**src/rtl/uart_stream_bridge.sv**
```systemverilog
// UART rx -> circular FIFO -> four-phase parallel port, with running CRC-8 (poly 0x07) over stored words.
// Word lands in the FIFO 1 cycle after the stop sample; output stalls on out_ack; optional parity bit under UART_PARITY_EN.
module uart_stream_bridge #(
  parameter int DATA_W       = 8,
  parameter int CLKS_PER_BIT = 1160,
  parameter int DEPTH        = 16
) (
  input  logic                     clk,
  input  logic                     reset,
  input  logic                     rx,
  input  logic                     out_ack,
  input  logic                     crc_clr,
  output logic [DATA_W-1:0]        out_data,
  output logic                     out_valid,
  output logic [7:0]               crc,
  output logic [$clog2(DEPTH):0]   fifo_count,
  output logic                     fifo_empty,
  output logic                     fifo_full,
  output logic                     frame_err,
  output logic [7:0]               overflow_cnt
`ifdef UART_PARITY_EN
  , output logic                   parity_err
`endif
);

  localparam int AW = $clog2(DEPTH);
  localparam int CW = AW + 1;
  localparam int DW = $clog2(CLKS_PER_BIT);
  localparam int BW = $clog2(DATA_W);
  localparam logic [DW-1:0] HALF_BIT = DW'(CLKS_PER_BIT / 2 - 1);
  localparam logic [DW-1:0] FULL_BIT = DW'(CLKS_PER_BIT - 1);
  localparam logic [BW-1:0] LAST_BIT = BW'(DATA_W - 1);

  typedef enum logic [2:0] {
    R_IDLE, R_START, R_DATA,
`ifdef UART_PARITY_EN
    R_PARITY,
`endif
    R_STOP
  } rxState_t;

  typedef enum logic [1:0] {O_IDLE, O_REQ, O_REL} outState_t;

  logic              rxMeta, rxS, ackMeta, ackS;
  rxState_t          rxState;
  outState_t         outState;
  logic [DW-1:0]     divCnt;
  logic [BW-1:0]     bitCnt;
  logic [DATA_W-1:0] shiftReg, pushDat, crcWord;
  logic              pushReq, parityBad, crcPend;
  logic              doPush, doPop, dropWord;
  logic [AW-1:0]     wrPtr, rdPtr;
  logic [CW-1:0]     nextCount;
  logic [DATA_W-1:0] mem [DEPTH];

  function automatic logic [7:0] crcStep(input logic [7:0] c, input logic [DATA_W-1:0] d);
    logic [7:0] r;
    r = c;
    for (int i = DATA_W - 1; i >= 0; i--)
      r = {r[6:0], 1'b0} ^ ((r[7] ^ d[i]) ? 8'h07 : 8'h00);
    return r;
  endfunction

  always_ff @(posedge clk or negedge reset) begin
    if (!reset) begin
      rxMeta  <= 1'b1;
      rxS     <= 1'b1;
      ackMeta <= 1'b0;
      ackS    <= 1'b0;
    end else begin
      rxMeta  <= rx;
      rxS     <= rxMeta;
      ackMeta <= out_ack;
      ackS    <= ackMeta;
    end
  end

`ifndef UART_PARITY_EN
  assign parityBad = 1'b0;
`endif

  always_ff @(posedge clk or negedge reset) begin
    if (!reset) begin
      rxState   <= R_IDLE;
      divCnt    <= '0;
      bitCnt    <= '0;
      shiftReg  <= '0;
      pushReq   <= 1'b0;
      pushDat   <= '0;
      frame_err <= 1'b0;
`ifdef UART_PARITY_EN
      parityBad  <= 1'b0;
      parity_err <= 1'b0;
`endif
    end else begin
      pushReq   <= 1'b0;
      frame_err <= 1'b0;
`ifdef UART_PARITY_EN
      parity_err <= 1'b0;
`endif
      case (rxState)
        R_IDLE: begin
          divCnt <= '0;
          if (!rxS) rxState <= R_START;
        end
        // A start bit that is no longer low at mid-bit is treated as line noise.
        R_START: begin
          if (divCnt == HALF_BIT) begin
            divCnt  <= '0;
            bitCnt  <= '0;
            rxState <= rxS ? R_IDLE : R_DATA;
          end else divCnt <= divCnt + DW'(1);
        end
        R_DATA: begin
          if (divCnt == FULL_BIT) begin
            divCnt   <= '0;
            shiftReg <= {rxS, shiftReg[DATA_W-1:1]};
            if (bitCnt == LAST_BIT)
`ifdef UART_PARITY_EN
              rxState <= R_PARITY;
`else
              rxState <= R_STOP;
`endif
            else bitCnt <= bitCnt + BW'(1);
          end else divCnt <= divCnt + DW'(1);
        end
`ifdef UART_PARITY_EN
        R_PARITY: begin
          if (divCnt == FULL_BIT) begin
            divCnt    <= '0;
            parityBad <= rxS ^ (^shiftReg);
            rxState   <= R_STOP;
          end else divCnt <= divCnt + DW'(1);
        end
`endif
        R_STOP: begin
          if (divCnt == FULL_BIT) begin
            divCnt  <= '0;
            rxState <= R_IDLE;
            if (rxS && !parityBad) begin
              pushReq <= 1'b1;
              pushDat <= shiftReg;
            end
            if (!rxS) frame_err <= 1'b1;
`ifdef UART_PARITY_EN
            parity_err <= parityBad;
`endif
          end else divCnt <= divCnt + DW'(1);
        end
        default: rxState <= R_IDLE;
      endcase
    end
  end

  // Full/empty are judged on the registered occupancy, i.e. before any same-cycle pop.
  always_comb begin
    doPush    = pushReq && !fifo_full;
    dropWord  = pushReq && fifo_full;
    doPop     = (outState == O_IDLE) && !fifo_empty && !ackS;
    nextCount = fifo_count + CW'(doPush) - CW'(doPop);
  end

  always_ff @(posedge clk) begin
    if (doPush) mem[wrPtr] <= pushDat;
  end

  always_ff @(posedge clk or negedge reset) begin
    if (!reset) begin
      wrPtr        <= '0;
      fifo_count   <= '0;
      fifo_empty   <= 1'b1;
      fifo_full    <= 1'b0;
      overflow_cnt <= '0;
      crc          <= '0;
      crcPend      <= 1'b0;
      crcWord      <= '0;
    end else begin
      if (doPush) wrPtr <= wrPtr + AW'(1);
      if (dropWord && overflow_cnt != 8'hFF) overflow_cnt <= overflow_cnt + 8'd1;
      fifo_count <= nextCount;
      fifo_empty <= (nextCount == '0);
      fifo_full  <= (nextCount == CW'(DEPTH));
      crcPend    <= doPush;
      if (doPush) crcWord <= pushDat;
      if (crcPend) crc <= crcStep(crc_clr ? 8'h00 : crc, crcWord);
      else if (crc_clr) crc <= 8'h00;
    end
  end

  always_ff @(posedge clk or negedge reset) begin
    if (!reset) begin
      outState  <= O_IDLE;
      rdPtr     <= '0;
      out_valid <= 1'b0;
      out_data  <= '0;
    end else begin
      case (outState)
        O_IDLE: if (doPop) begin
          out_data  <= mem[rdPtr];
          out_valid <= 1'b1;
          rdPtr     <= rdPtr + AW'(1);
          outState  <= O_REQ;
        end
        O_REQ: if (ackS) begin
          out_valid <= 1'b0;
          outState  <= O_REL;
        end
        O_REL: if (!ackS) outState <= O_IDLE;
        default: outState <= O_IDLE;
      endcase
    end
  end

endmodule

```
**config.mk**
```make
export PLATFORM = ihp-sg13g2
export DESIGN_NAME = uart_stream_bridge
export DESIGN_NICKNAME = d
export VERILOG_FILES = /design/src/rtl/uart_stream_bridge.sv
export SDC_FILE = /design/constraint.sdc
export NUM_CORES = 1
export LEC_CHECK = 0
export BUFFER_PORTS_ARGS = -buffer_cell sg13g2_buf_4
export CAP_MARGIN = 0
export CORE_MARGIN = 35
export CORE_UTILIZATION = 35
export CTS_BUF_LIST = sg13g2_buf_8
export DETAILED_ROUTE_END_ITERATION = 10
export GPL_TIMING_DRIVEN = 0
export MAX_ROUTING_LAYER = Metal4
export PLACE_DENSITY = 0.57
export REMOVE_ABC_BUFFERS = 1
export SLEW_MARGIN = 30
export SYNTH_ARGS = -nofsm -noshare
export SYNTH_HDL_FRONTEND = slang
export SYNTH_SLANG_ARGS = --single-unit
export TNS_END_PERCENT = 50
```
**constraint.sdc**
```tcl
create_clock -name clk -period 2.3 [get_ports clk]
set_input_delay 0.115 -clock clk [delete_from_list [all_inputs] [get_ports clk]]
set_output_delay 0.115 -clock clk [all_outputs]
set_load 0.01 [all_outputs]
```
==> load_flow_metrics.sql, run 1 <==
INSERT INTO impl_metrics (metric_group, metric, value, unit) VALUES
('logic_synthesis', 'synthesis.instances', '741', ''),
('routing', 'detail_route.wirelength.metal2', '16.5', 'mm'),
('sta', 'fin_crit', '2.06', 'ns'),
('floorplanning', 'floorplan.initialDensity', '0.357', ''),
('power_and_ir_drop', 'p_seq_frac', '0.709', ''),
('floorplanning', 'well_tap_count', '0', ''),
('floorplanning', 'chipWidth', '297', 'um'),
('logic_synthesis', 'synth_area', '18100', 'sq um'),
('clock_network', 'ctsHtreeMaxLevel', '2', ''),
('critical_path', 'timing_worst_setup_path_type', 'reg -> reg', ''),
('layout', 'num-nets-final', '942', ''),
('clock_network', 'cts_buffers', '33', ''),
('clock_network', 'worst_skew_pair.late_latency', '0.27', 'ns'),
('logic_synthesis', 'post_synth_num_cell_types', '33', ''),
('sta', 'setup_total_negative_slack', '0', 'ns'),
('sta', 'max_slew_headroom_at_the_worst_pin', '0.448', ''),
('power_and_ir_drop', 'power_per_cell_area', '362', 'nW/um^2'),
('power_and_ir_drop', 'power_frac_comb', '0.016', ''),
('critical_path', 'path_max_fanout', '8', ''),
('clock_network', 'cts.root.buffer_cell', 'buf_8', ''),
('layout', 'post_route_cells_drive_above_1_share', '0.0800', ''),
('routing', 'detail_route.first_pass.iterations', '4', ''),
('logic_synthesis', 'dominantRegCellSynth', 'dfrbpq_1', ''),
('routing', 'drt_iter0_markers', '185', ''),
('global_route', 'vias_in_the_first_global_route', '6288', ''),
('placed_design', 'place_hpwl', '22.1', 'mm'),
('routing', 'wl_metal3', '14.2', 'mm'),
('logic_synthesis', 'synth.yosys.warnings', '1', ''),
('sta', 'worst-slew-pin-transition', '1.38', 'ns'),
('layout', 'area_delta_synth_final', '11.7', '%'),
('routing', 'ant_nets', '0', ''),
('sta', 'pins_over_their_fanout_limit', '0', ''),
('floorplanning', 'core_area', '50600', 'sq um'),
('critical_path', 'worstPathRequired', '2.45', 'ns'),
('global_route', 'gr-usage-all-layers', '0.0624', ''),
('clock_network', 'cts_tree', 'done', ''),
('routing', 'vias_per_cell', '6.19', ''),
('placed_design', 'place_congestion', '0.563', ''),
('run_status', 'outcome', 'complete, no violations', ''),
('global_route', 'grt_first_pass_wirelength', '46.5', 'mm'),
('logic_synthesis', 'post_synth.cell_area_avg', '24.4', 'sq um'),
('routing', 'num_vias', '5798', ''),
('clock_network', 'post-cts-setup-buffers', '0', ''),
('power_and_ir_drop', 'power.switching_fraction', '0.143', ''),
('clock_network', 'post_cts_resize_count', '0', ''),
('run', 'drv_cap', '0', ''),
('sta', 'rsz0062_at_grt', 'false', ''),
('critical_path', 'worst_setup_path_end_kind', 'flop', ''),
('floorplanning', 'dieArea', '88300', 'sq um'),
('global_route', 'antenna_found_initial', '0', ''),
('sta', 'skew', '0.00988', 'ns'),
('global_route', 'pin_count_of_the_biggest_net_entering_global_routing', '9', ''),
('sta', 'achievable-frequency', '0.484', 'GHz'),
('layout', 'finalCoreUtilization', '0.398', ''),
('clock_network', 'clkSlewWorstSetupHoldPaths', '0.04', 'ns'),
('critical_path', 'worstSetupStartpointType', 'flop', ''),
('global_route', 'globalRouteOverflowTotal', '0', ''),
('layout', 'antenna-diode-count', '0', ''),
('placed_design', 'placement.io_buffers', '37', ''),
('routing', 'post-route-drc-count', '0', ''),
('sta', 'finalCritPeriodShare', '0.898', ''),
('logic_synthesis', 'ys_ff_latch', '217', ''),
('sta', 'hold_violations', '0', ''),
('power_and_ir_drop', 'vdd_drop_max', '0.00431', 'V'),
('routing', 'drt-wirelength-per-cell', '33.2', 'um'),
('clock_network', 'cts_buffer_depth', '3', ''),
('power_and_ir_drop', 'internal_power', '6.26', 'mW'),
('power_and_ir_drop', 'share_clk_of_total_power', '0.275', ''),
('min_path', 'holdCritPathClass', 'in -> reg', ''),
('routing', 'final_routed_wirelength', '31.1', 'mm'),
('sta', 'finalSetupViolCount', '0', ''),
('power_and_ir_drop', 'leak_pwr', '2020', 'nW'),
('logic_synthesis', 'seq_area_frac_synth', '0.589', ''),
('critical_path', 'cp_data_arrival_time', '2.21', 'ns'),
('floorplanning', 'top_level_ports', '38', ''),
('power_and_ir_drop', 'switchingPower', '1.04', 'mW'),
('floorplanning', 'placementRows', '59', ''),
('sta', 'final_max_slew_violation_count', '0', ''),
('routing', 'detailroute.wirelength.metal4', '380', 'um'),
('clock_network', 'cts.sinks', '217', ''),
('floorplanning', 'die_y_extent', '297', 'um');
per-stage QoR:
step / worst slack (ns) / hold slack [ns] / cell area (sq um) / total power, mW / cells
after CTS: 0.194 / 0.127 / 20200 / 7.33 / 937
final: 0.235 / 0.154 / 20200 / 7.30 / 937
after floorplan: 0.439 / 0.147 / 18300 / 5.29 / 798
after detailed placement: 0.207 / 0.185 / 19300 / 5.34 / 900
after global routing: 0.0208 / 0.131 / 20200 / 7.48 / 937
after global placement: -0.238 / 0.186 / 18900 / 5.33 / 835
Yosys cell counts, types with 8 or more instances:
cell	n	area (sq um)
xnor2_1	37	537
a22oi_1	19	206
buf_1	42	305
mux4_1	33	1260
nor2b_1	11	99.8
nor3_1	8	72.6
inv_1	12	65.3
buf_2	17	154
a21o_1	9	114
mux2_1	154	2790
o21ai_1	17	154
a21oi_1	15	136
nand2_1	23	167
nand3_1	13	118
dfrbpq_1	217	10600
nor2_1	40	290
xor2_1	16	232
path summary, 6_finish.rpt:
kind                            from          to  slack [ns]  cells after the start
min                          crc_clr      crc[5]        0.15                      3
max                        fifo_full   mem[4][7]        0.24                      3
max reg2reg                fifo_full   mem[4][7]        0.24                      3
min reg2reg                  ackMeta        ackS        0.19                      0
max in group asynchronous      reset  crcWord[4]        1.45                      4
min in group asynchronous      reset         rxS        0.19                      2
cells in the final DEF (no fill, tap or decap), drive strengths merged:
master       count
nand4            3
xnor2           37
and3             8
nand3           13
inv             15
and4             3
nor4             8
nand2           23
nor2b           11
o21ai           17
a21oi           15
a22oi           19
xor2            16
nand3b           4
or2              3
mux4            33
dlygate4sd3      2
nor3             8
dfrbpq         217
nor2            40
a21o             9
a221oi           2
mux2           154
nand2b           7
tiehi          128
buf            135
and2             7
final cells by class:
| type | count | area [sq um] |
|---|---|---|
| repair buffers | 104 | 1040 |
| inverters | 13 | 72.6 |
| multi-input cells | 440 | 6690 |
| clock inverters | 2 | 23.6 |
| fillers | 2949 | 30500 |
| clock buffers | 33 | 778 |
| flip-flops and latches | 217 | 10600 |
| tie cells | 128 | 929 |
layer usage:
| layer | part of all wire | track usage | vias to the layer above |
|---|---|---|---|
| Metal1 | - | - | 3096 |
| Metal4 | 0.012 | 0.00109 | 0 |
| Metal5 | 0 | - | - |
| Metal3 | 0.46 | 0.0760 | 53 |
| Metal2 | 0.53 | 0.107 | 2649 |
critical path: stages (launching register included):
cell      delay [ns]
dfrbpq_1        0.19
nand2b_1        0.26
nor4_1          1.14
mux2_1          0.35
state kept, by name (all words and copies together) (netlist names), 2 cells and up:
register,count
bitCnt,3
crc,8
crcWord,8
divCnt,11
fifo_count,5
mem,128
outState,2
out_data,8
overflow_cnt,8
pushDat,8
rdPtr,4
rxState,2
shiftReg,8
wrPtr,4
repair_timing:
action,4_1_cts,5_1_grt
hold buffers,2,0
hold endpoints to repair,2,0
endpoints found under the setup margin,0,0
power groups by stage:
stage | clock network [mW] | registers (mW) | logic [mW]
finish | 2.01 | 5.17 | 0.117
detailed placement | 0 | 5.22 | 0.116
CTS | 2.04 | 5.17 | 0.116
floorplan | 0 | 5.22 | 0.0682
global placement | 0 | 5.23 | 0.102
global route | 2.17 | 5.17 | 0.132
kinds of logic after synthesis:
family / share of synthesized area
buffers and inverters: 0.0403
XOR/XNOR: 0.0426
AND/OR/NAND/NOR: 0.0681
flip-flops: 0.589
multiplexers: 0.224
AO/OA/AOI/OAI: 0.0354
other: 0.000402
Power figures use the tool's default switching activity.
==> run 2: changes to the inputs <==
Settings changed: ABC_AREA set to 1.
==> run 2 against run 1 <==
Net effect:
- synthesized cell count is 44% higher
- count of clock-buffer cells in the layout stayed put
- global-route usage is 1.1 points higher
- worst setup slack worse by 0.080 ns
- die area is 0.44% higher
- largest power group unchanged
- routed wire length is 18% higher
- critical path depth is 10 higher
- combinational power is 97% higher
- via count is 33% higher
- sequential share of layout area is 1.4 points lower
- highest routed layer unchanged
- worst hold slack worse by 0.057 ns
==> load_flow_metrics.sql, run 2 <==
INSERT INTO impl_metrics (metric_group, metric, value, unit) VALUES
('run_status', 'outcome', 'complete, no violations', ''),
('sta', 'final_max_slew_violation_count', '0', ''),
('global_route', 'globalRouteOverflowTotal', '0', ''),
('logic_synthesis', 'post_synth_num_cell_types', '35', ''),
('clock_network', 'cts.sinks', '217', ''),
('layout', 'num-nets-final', '1324', ''),
('logic_synthesis', 'seq_area_frac_synth', '0.585', ''),
('sta', 'worst-slew-pin-transition', '0.312', 'ns'),
('critical_path', 'worst_path_largest_cell_delay', '0.24', 'ns'),
('routing', 'post-route-drc-count', '0', ''),
('routing', 'num_vias', '7689', ''),
('clock_network', 'cts_buffer_depth', '3', ''),
('sta', 'pins_over_their_fanout_limit', '0', ''),
('logic_synthesis', 'yosysTopAreaCellShare', '0.585', ''),
('sta', 'max_slew_headroom_at_the_worst_pin', '0.875', ''),
('placed_design', 'placement.io_buffers', '37', ''),
('layout', 'fill_cells', '3153', ''),
('floorplanning', 'placementRows', '59', ''),
('critical_path', 'r2r.worst_path.cells', '13', ''),
('min_path', 'min_delay_path_depth', '4', ''),
('sta', 'rsz0062_at_grt', 'false', ''),
('logic_synthesis', 'post_synth_most_frequent_cells', '221 x nand2_1, 217 x dfrbpq_1, 169 x o21ai_1', ''),
('power_and_ir_drop', 'leak_pwr', '1960', 'nW'),
('power_and_ir_drop', 'power_frac_comb', '0.031', ''),
('global_route', 'pin_count_of_the_biggest_net_entering_global_routing', '9', ''),
('critical_path', 'critical_path.top_delay_family', 'buffers and inverters', ''),
('sta', 'fin_crit', '2.14', 'ns'),
('global_route', 'gr-usage-all-layers', '0.0735', ''),
('floorplanning', 'well_tap_count', '0', ''),
('logic_synthesis', 'synth_area', '18200', 'sq um'),
('global_route', 'grt_first_pass_wirelength', '55.6', 'mm'),
('run', 'drv_cap', '0', ''),
('clock_network', 'cts_tree', 'done', ''),
('global_route', 'antenna_found_initial', '0', ''),
('routing', 'detail_route.wirelength.metal2', '19.1', 'mm'),
('routing', 'final_routed_wirelength', '36.6', 'mm'),
('critical_path', 'worst_setup_path_end_kind', 'flop', ''),
('critical_path', 'regToRegStartpoint', 'rdPtr[1]', ''),
('sta', 'hold_violations', '0', ''),
('power_and_ir_drop', 'internal_power', '6.32', 'mW'),
('placed_design', 'placed_cells', '1282', ''),
('clock_network', 'post-cts-setup-buffers', '0', ''),
('placed_design', 'placement.cell_area', '19900', 'sq um'),
('layout', 'largest_register', 'mem', ''),
('critical_path', 'timing_worst_setup_path_type', 'reg -> reg', ''),
('layout', 'layout.cell_area.non_filler', '20700', 'sq um'),
('routing', 'vias_per_cell', '5.83', ''),
('floorplanning', 'core_area', '50700', 'sq um'),
('logic_synthesis', 'dominantRegCellSynth', 'dfrbpq_1', ''),
('logic_synthesis', 'synth_top_area_cell', 'dfrbpq_1', ''),
('power_and_ir_drop', 'power_per_cell_area', '360', 'nW/um^2'),
('logic_synthesis', 'synth.yosys.warnings', '1', ''),
('critical_path', 'critical_path.most_common_cell', 'buf_1', ''),
('min_path', 'holdCritPathClass', 'in -> reg', ''),
('layout', 'largest_reg_flops', '128', ''),
('power_and_ir_drop', 'power.switching_fraction', '0.153', ''),
('critical_path', 'path_buf_inv', '6', ''),
('layout', 'post_route_cells_drive_above_1_share', '0.102', ''),
('min_path', 'min_to', 'crc[6]', ''),
('layout', 'final_cell_mix', '221 x nand2_1, 217 x dfrbpq_1, 169 x o21ai_1, 128 x tiehi, 106 x buf_1', ''),
('power_and_ir_drop', 'p_seq_frac', '0.700', ''),
('sta', 'finalSetupViolCount', '0', ''),
('logic_synthesis', 'yosys-top-cells-area', 'dfrbpq_1 59%, nand2_1 8.8%, o21ai_1 8.4%', ''),
('logic_synthesis', 'most_used_standard_cell_by_instance_count_after_synthesis', 'nand2_1', ''),
('logic_synthesis', 'ys_ff_latch', '217', ''),
('layout', 'leading_cell_type_in_the_layout_fill_and_taps_excluded', 'nand2_1', ''),
('clock_network', 'clkSlewWorstSetupHoldPaths', '0.03', 'ns'),
('routing', 'drt-wirelength-per-cell', '27.7', 'um'),
('critical_path', 'timing.critical_path.slowest_stage_cell', 'dfrbpq_1', ''),
('critical_path', 'path_max_fanout', '8', ''),
('critical_path', 'crit_path_start', 'rdPtr[1]', ''),
('clock_network', 'cts_buffers', '33', ''),
('routing', 'detailroute.wirelength.metal4', '658', 'um'),
('placed_design', 'place_hpwl', '27.7', 'mm'),
('floorplanning', 'dieArea', '88700', 'sq um'),
('critical_path', 'worstSetupStartpointType', 'flop', ''),
('layout', 'area_delta_synth_final', '14.2', '%'),
('logic_synthesis', 'synthesis.instances', '1064', ''),
('critical_path', 'worstPathRequired', '2.45', 'ns'),
('placed_design', 'place_congestion', '0.567', ''),
('critical_path', 'path_cells', 'inv_1 > buf_1 > buf_1 > nor2_2 > buf_1 > buf_2 > buf_1 > a221oi_1 > o21ai_1 > nand3_1 > nand2_1 > nand2_1 > nand2_1', ''),
('floorplanning', 'floorplan.initialDensity', '0.358', ''),
('floorplanning', 'top_level_ports', '38', ''),
('critical_path', 'cp_data_arrival_time', '2.29', 'ns'),
('layout', 'regs_by_ff_count', 'mem (128), divCnt (11)', ''),
('critical_path', 'critical_path.reg2reg.endpoint', 'out_data[4]', ''),
('clock_network', 'worst_skew_pair.late_latency', '0.27', 'ns'),
('min_path', 'hp-start', 'crc_clr', ''),
('power_and_ir_drop', 'vdd_drop_max', '0.0111', 'V'),
('global_route', 'vias_in_the_first_global_route', '8024', ''),
('clock_network', 'ctsHtreeMaxLevel', '2', ''),
('critical_path', 'reg2reg_slack', '0.16', 'ns'),
('routing', 'detail_route.first_pass.iterations', '4', ''),
('power_and_ir_drop', 'switchingPower', '1.14', 'mW'),
('layout', 'antenna-diode-count', '0', ''),
('floorplanning', 'chipWidth', '298', 'um'),
('routing', 'ant_nets', '0', ''),
('sta', 'achievable-frequency', '0.466', 'GHz'),
('floorplanning', 'die_y_extent', '298', 'um'),
('routing', 'drt_iter0_markers', '316', ''),
('routing', 'wl_metal3', '16.8', 'mm'),
('logic_synthesis', 'post_synth.cell_area_avg', '17.1', 'sq um'),
('power_and_ir_drop', 'share_clk_of_total_power', '0.270', ''),
('sta', 'finalCritPeriodShare', '0.932', ''),
('clock_network', 'cts.root.buffer_cell', 'buf_8', ''),
('sta', 'skew', '0.00908', 'ns'),
('layout', 'layout.cells.non_filler', '1319', '');
run 2: changes by cell type after synthesis, sizes merged, moves of 24 or more:
| cell | change |
|---|---|
| nand2 | +225 |
| o21ai | +152 |
| mux2 | -147 |
| nand3 | +59 |
| inv | +45 |
| nand2b | +45 |
| mux4 | -33 |
| a21oi | +24 |
run 2: power groups by stage:
stage          Combinational (mW)  Clock, mW  Sequential (mW)
6_report                    0.231       2.01             5.22
5_1_grt                     0.267       2.17             5.22
4_1_cts                     0.230       2.04             5.22
3_5_place_dp                0.226          0             5.27
3_3_place_gp                0.213          0             5.27
2_1_floorplan               0.158          0             5.27
run 2: metal layers:
layer	share of wire	GRT usage
Metal5	0	-
Metal4	0.018	0
Metal3	0.46	0.0914
Metal2	0.52	0.125
run 2: final cells by class:
type / count / area [sq um] / area share
clock buffers: 33 / 778 / 0.0375
clock inverters: 2 / 18.1 / 0.000875
inverters: 58 / 330 / 0.0159
multi-input cells: 729 / 6650 / 0.321
flip-flops and latches: 217 / 10600 / 0.513
tie cells: 128 / 929 / 0.0448
repair buffers: 152 / 1400 / 0.0676
run 2: repair_timing:
item	CTS	global route
hold buffers	2	0
setup endpoints to repair	6	7
resized for setup	2	5
hold endpoints to repair	2	0
run 2: per-stage QoR:
stage / hold slack (ns) / power [mW] / worst slack [ns] / TNS, ns / util
2_1_floorplan: 0.147 / 5.42 / 0.700 / 0 / -
3_3_place_gp: 0.184 / 5.49 / -0.519 / -3.71 / 0.376
3_5_place_dp: 0.186 / 5.50 / -0.102 / -0.316 / 0.392
4_1_cts: 0.0767 / 7.49 / 0.0116 / 0 / 0.408
5_1_grt: 0.0840 / 7.65 / 0.0117 / 0 / 0.409
6_report: 0.0966 / 7.46 / 0.156 / 0 / 0.409
run 2: logic make-up (layout without fill, tap and decap cells):
| logic type | count (synthesis) | count (layout) | synth area share |
|---|---|---|---|
| flip-flops | 217 | 217 | 0.585 |
| buffers and inverters | 117 | 245 | 0.0483 |
| multiplexers | 7 | 7 | 0.00699 |
| other | 1 | 128 | 0.000400 |
| AND/OR/NAND/NOR | 454 | 454 | 0.210 |
| AO/OA/AOI/OAI | 236 | 236 | 0.124 |
| XOR/XNOR | 32 | 32 | 0.0256 |
run 2: how the worst max path moves through the flow:
stage	depth (start not counted)	to
3_5_place_dp	14	out_data[4]
4_1_cts	13	out_data[4]
6_report	13	out_data[4]
5_1_grt	13	out_data[4]
2_1_floorplan	9	out_data[4]
3_3_place_gp	7	out_data[0]
run 2: worst register-to-register path, stage by stage (launching register included):
cell and delay (ns):
dfrbpq_1 0.24, inv_1 0.13, buf_1 0.17, buf_1 0.23, nor2_2 0.08, buf_1 0.18
buf_2 0.19, buf_1 0.21, a221oi_1 0.13, o21ai_1 0.08, nand3_1 0.16, nand2_1 0.11
nand2_1 0.06, nand2_1 0.04
==> run 3: changes to the inputs <==
Settings changed: CTS_BUF_LIST sg13g2_buf_8 to sg13g2_buf_4, GPL_ROUTABILITY_DRIVEN set to 0.
==> run 3 against run 2 <==
Net effect:
- total power down 1.1%
- design area up 1.0%
- non-clock buffer count up 1
- die area unchanged
- via count up 1.7%
- flip-flop and latch count unchanged
- clock power down 3%
- largest cell class unchanged
- combinational power about the same
- worst hold slack worse by 0.0095 ns
- core utilization up 0.42 points
==> load_flow_metrics.sql, run 3 (same netlist as run 2, synthesis figures left out) <==
INSERT INTO impl_metrics (metric_group, metric, value, unit) VALUES
('run_status', 'outcome', 'complete, no violations', ''),
('routing', 'num_vias', '7820', ''),
('critical_path', 'cp_data_arrival_time', '2.44', 'ns'),
('clock_network', 'cts_buffers', '50', ''),
('clock_network', 'cts.sinks', '217', ''),
('routing', 'vias_per_cell', '5.70', ''),
('global_route', 'globalRouteOverflowTotal', '0', ''),
('critical_path', 'worst_path_largest_cell_delay', '0.26', 'ns'),
('critical_path', 'reg2reg_slack', '0.13', 'ns'),
('routing', 'detail_route.first_pass.iterations', '5', ''),
('clock_network', 'cts_tree', 'done', ''),
('floorplanning', 'top_level_ports', '38', ''),
('layout', 'fill_cells', '3188', ''),
('global_route', 'grt_first_pass_wirelength', '56.5', 'mm'),
('layout', 'largest_reg_flops', '128', ''),
('sta', 'pins_over_their_fanout_limit', '0', ''),
('power_and_ir_drop', 'vdd_drop_max', '0.00533', 'V'),
('layout', 'leading_cell_type_in_the_layout_fill_and_taps_excluded', 'nand2_1', ''),
('routing', 'drt-wirelength-per-cell', '27.2', 'um'),
('critical_path', 'worstSetupStartpointType', 'flop', ''),
('critical_path', 'crit_path_start', 'rdPtr[1]', ''),
('sta', 'fin_crit', '2.17', 'ns'),
('critical_path', 'regToRegStartpoint', 'rdPtr[1]', ''),
('floorplanning', 'placementRows', '59', ''),
('critical_path', 'path_cells', 'inv_1 > buf_1 > buf_1 > nor2_2 > buf_1 > buf_2 > buf_1 > a221oi_1 > o21ai_1 > nand3_1 > nand2_1 > nand2_1 > nand2_1', ''),
('critical_path', 'timing.critical_path.slowest_stage_cell', 'dfrbpq_1', ''),
('routing', 'post-route-drc-count', '0', ''),
('sta', 'worst-slew-pin-transition', '0.313', 'ns'),
('global_route', 'vias_in_the_first_global_route', '8203', ''),
('floorplanning', 'core_area', '50700', 'sq um'),
('power_and_ir_drop', 'share_clk_of_total_power', '0.263', ''),
('critical_path', 'critical_path.reg2reg.endpoint', 'out_data[4]', ''),
('sta', 'max_slew_headroom_at_the_worst_pin', '0.875', ''),
('sta', 'final_max_slew_violation_count', '0', ''),
('placed_design', 'placement.io_buffers', '37', ''),
('power_and_ir_drop', 'power_per_cell_area', '352', 'nW/um^2'),
('sta', 'finalSetupViolCount', '0', ''),
('layout', 'num-nets-final', '1342', ''),
('sta', 'achievable-frequency', '0.461', 'GHz'),
('global_route', 'antenna_found_initial', '0', ''),
('layout', 'layout.cell_area.non_filler', '21000', 'sq um'),
('global_route', 'pin_count_of_the_biggest_net_entering_global_routing', '9', ''),
('critical_path', 'worst_setup_path_end_kind', 'flop', ''),
('power_and_ir_drop', 'p_seq_frac', '0.705', ''),
('routing', 'ant_nets', '0', ''),
('critical_path', 'timing_worst_setup_path_type', 'reg -> reg', ''),
('power_and_ir_drop', 'power.switching_fraction', '0.161', ''),
('critical_path', 'worstPathRequired', '2.57', 'ns'),
('power_and_ir_drop', 'post-layout-total-power', '7.38', 'mW'),
('layout', 'antenna-diode-count', '0', ''),
('power_and_ir_drop', 'leak_pwr', '1930', 'nW'),
('power_and_ir_drop', 'power_frac_comb', '0.032', ''),
('clock_network', 'worst_skew_pair.late_latency', '0.40', 'ns'),
('floorplanning', 'well_tap_count', '0', ''),
('routing', 'final_routed_wirelength', '37.3', 'mm'),
('power_and_ir_drop', 'switchingPower', '1.19', 'mW'),
('layout', 'regs_by_ff_count', 'mem (128), divCnt (11)', ''),
('clock_network', 'cts_buffer_depth', '3', ''),
('global_route', 'gr-usage-all-layers', '0.0754', ''),
('sta', 'finalCritPeriodShare', '0.942', ''),
('layout', 'largest_register', 'mem', ''),
('power_and_ir_drop', 'internal_power', '6.19', 'mW'),
('min_path', 'holdCritPathClass', 'in -> async', ''),
('critical_path', 'path_max_fanout', '8', ''),
('critical_path', 'critical_path.most_common_cell', 'buf_1', ''),
('sta', 'skew', '0.0132', 'ns'),
('clock_network', 'cts.root.buffer_cell', 'buf_4', ''),
('layout', 'area_delta_synth_final', '15.4', '%'),
('critical_path', 'timing.critical_path.to', 'out_data[4]', ''),
('critical_path', 'r2r.worst_path.cells', '13', ''),
('placed_design', 'placement.cell_area', '19900', 'sq um'),
('clock_network', 'clkSlewWorstSetupHoldPaths', '0.05', 'ns'),
('clock_network', 'ctsHtreeMaxLevel', '3', ''),
('floorplanning', 'chipWidth', '298', 'um'),
('routing', 'drt_iter0_markers', '325', ''),
('sta', 'rsz0062_at_grt', 'false', ''),
('floorplanning', 'floorplan.initialDensity', '0.358', ''),
('placed_design', 'place_hpwl', '27.7', 'mm'),
('layout', 'final_cell_mix', '221 x nand2_1, 217 x dfrbpq_1, 169 x o21ai_1, 128 x tiehi, 107 x buf_1', ''),
('run', 'drv_cap', '0', ''),
('floorplanning', 'die_y_extent', '298', 'um'),
('layout', 'finalCoreUtilization', '0.413', ''),
('floorplanning', 'dieArea', '88700', 'sq um'),
('sta', 'hold_violations', '0', ''),
('layout', 'post_route_cells_drive_above_1_share', '0.117', '');
run 3: cell types whose count changed in the layout (fill, tap and decap cells not counted), moves of 2 or more:
cell and delta:
buf_4 +57, buf_8 -33, inv_1 +25, inv_2 +2
run 3: final cells by class:
| cell class | instances | area (sq um) | share of cell area |
|---|---|---|---|
| Tie cell | 128 | 929 | 0.0443 |
| Clock buffer | 57 | 827 | 0.0395 |
| Clock inverter | 29 | 169 | 0.00805 |
| Inverter | 58 | 330 | 0.0158 |
| Multi-Input combinational cell | 729 | 6650 | 0.317 |
| Sequential cell | 217 | 10600 | 0.507 |
| Timing Repair Buffer | 153 | 1420 | 0.0676 |
run 3: per-layer routing:
layer,GRT usage,wire (um),vias to the layer above
Metal1,-,-,4164
Metal2,0.126,19200,3557
Metal4,0.00199,908,0
Metal3,0.0934,17100,99
Metal5,-,0,-
run 3: worst max-delay path, delay by kind of cell, from the launching register on:
kind / cells / cell delay, ns
buffers and inverters: 6 / 1.14
and+or+nand+nor: 5 / 0.44
DFF: 1 / 0.26
AOI/OAI and AO/OA: 2 / 0.21
run 3: through the flow:
stage | setup slack (ns) | TNS, ns | instances | hold slack [ns]
2_1_floorplan | 0.700 | 0 | 1132 | 0.147
3_3_place_gp | -0.519 | -3.71 | 1169 | 0.184
3_5_place_dp | -0.102 | -0.316 | 1282 | 0.186
4_1_cts | 0.0201 | 0 | 1371 | 0.0809
5_1_grt | 0.000306 | 0 | 1371 | 0.0645
6_report | 0.133 | 0 | 1371 | 0.0872
run 3: repair_timing:
action,CTS,global route
cloned,0,0
gates resized for setup,2,4
setup buffers,0,0
endpoints found under the hold margin,5,0
hold buffers,3,0
setup endpoints to repair,6,7
run 3: worst min path at each step:
| stage | from | to | slack, ns | depth (start not counted) |
|---|---|---|---|---|
| 6_report | reset | rdPtr[1] | 0.09 | 2 |
| 5_1_grt | reset | wrPtr[2] | 0.06 | 2 |
| 4_1_cts | reset | rdPtr[1] | 0.08 | 2 |
| 3_5_place_dp | rxMeta | rxS | 0.19 | 0 |
| 3_3_place_gp | rxMeta | rxS | 0.18 | 0 |
| 2_1_floorplan | out_ack | ackMeta | 0.15 | 0 |
run 3: power groups by stage:
stage               combinational (mW)  sequential [mW]  clock (mW)
finish                           0.233             5.20        1.94
global route                     0.271             5.20        2.14
CTS                              0.232             5.20        1.97
detailed placement               0.226             5.27           0
global placement                 0.213             5.27           0
floorplan                        0.158             5.27           0
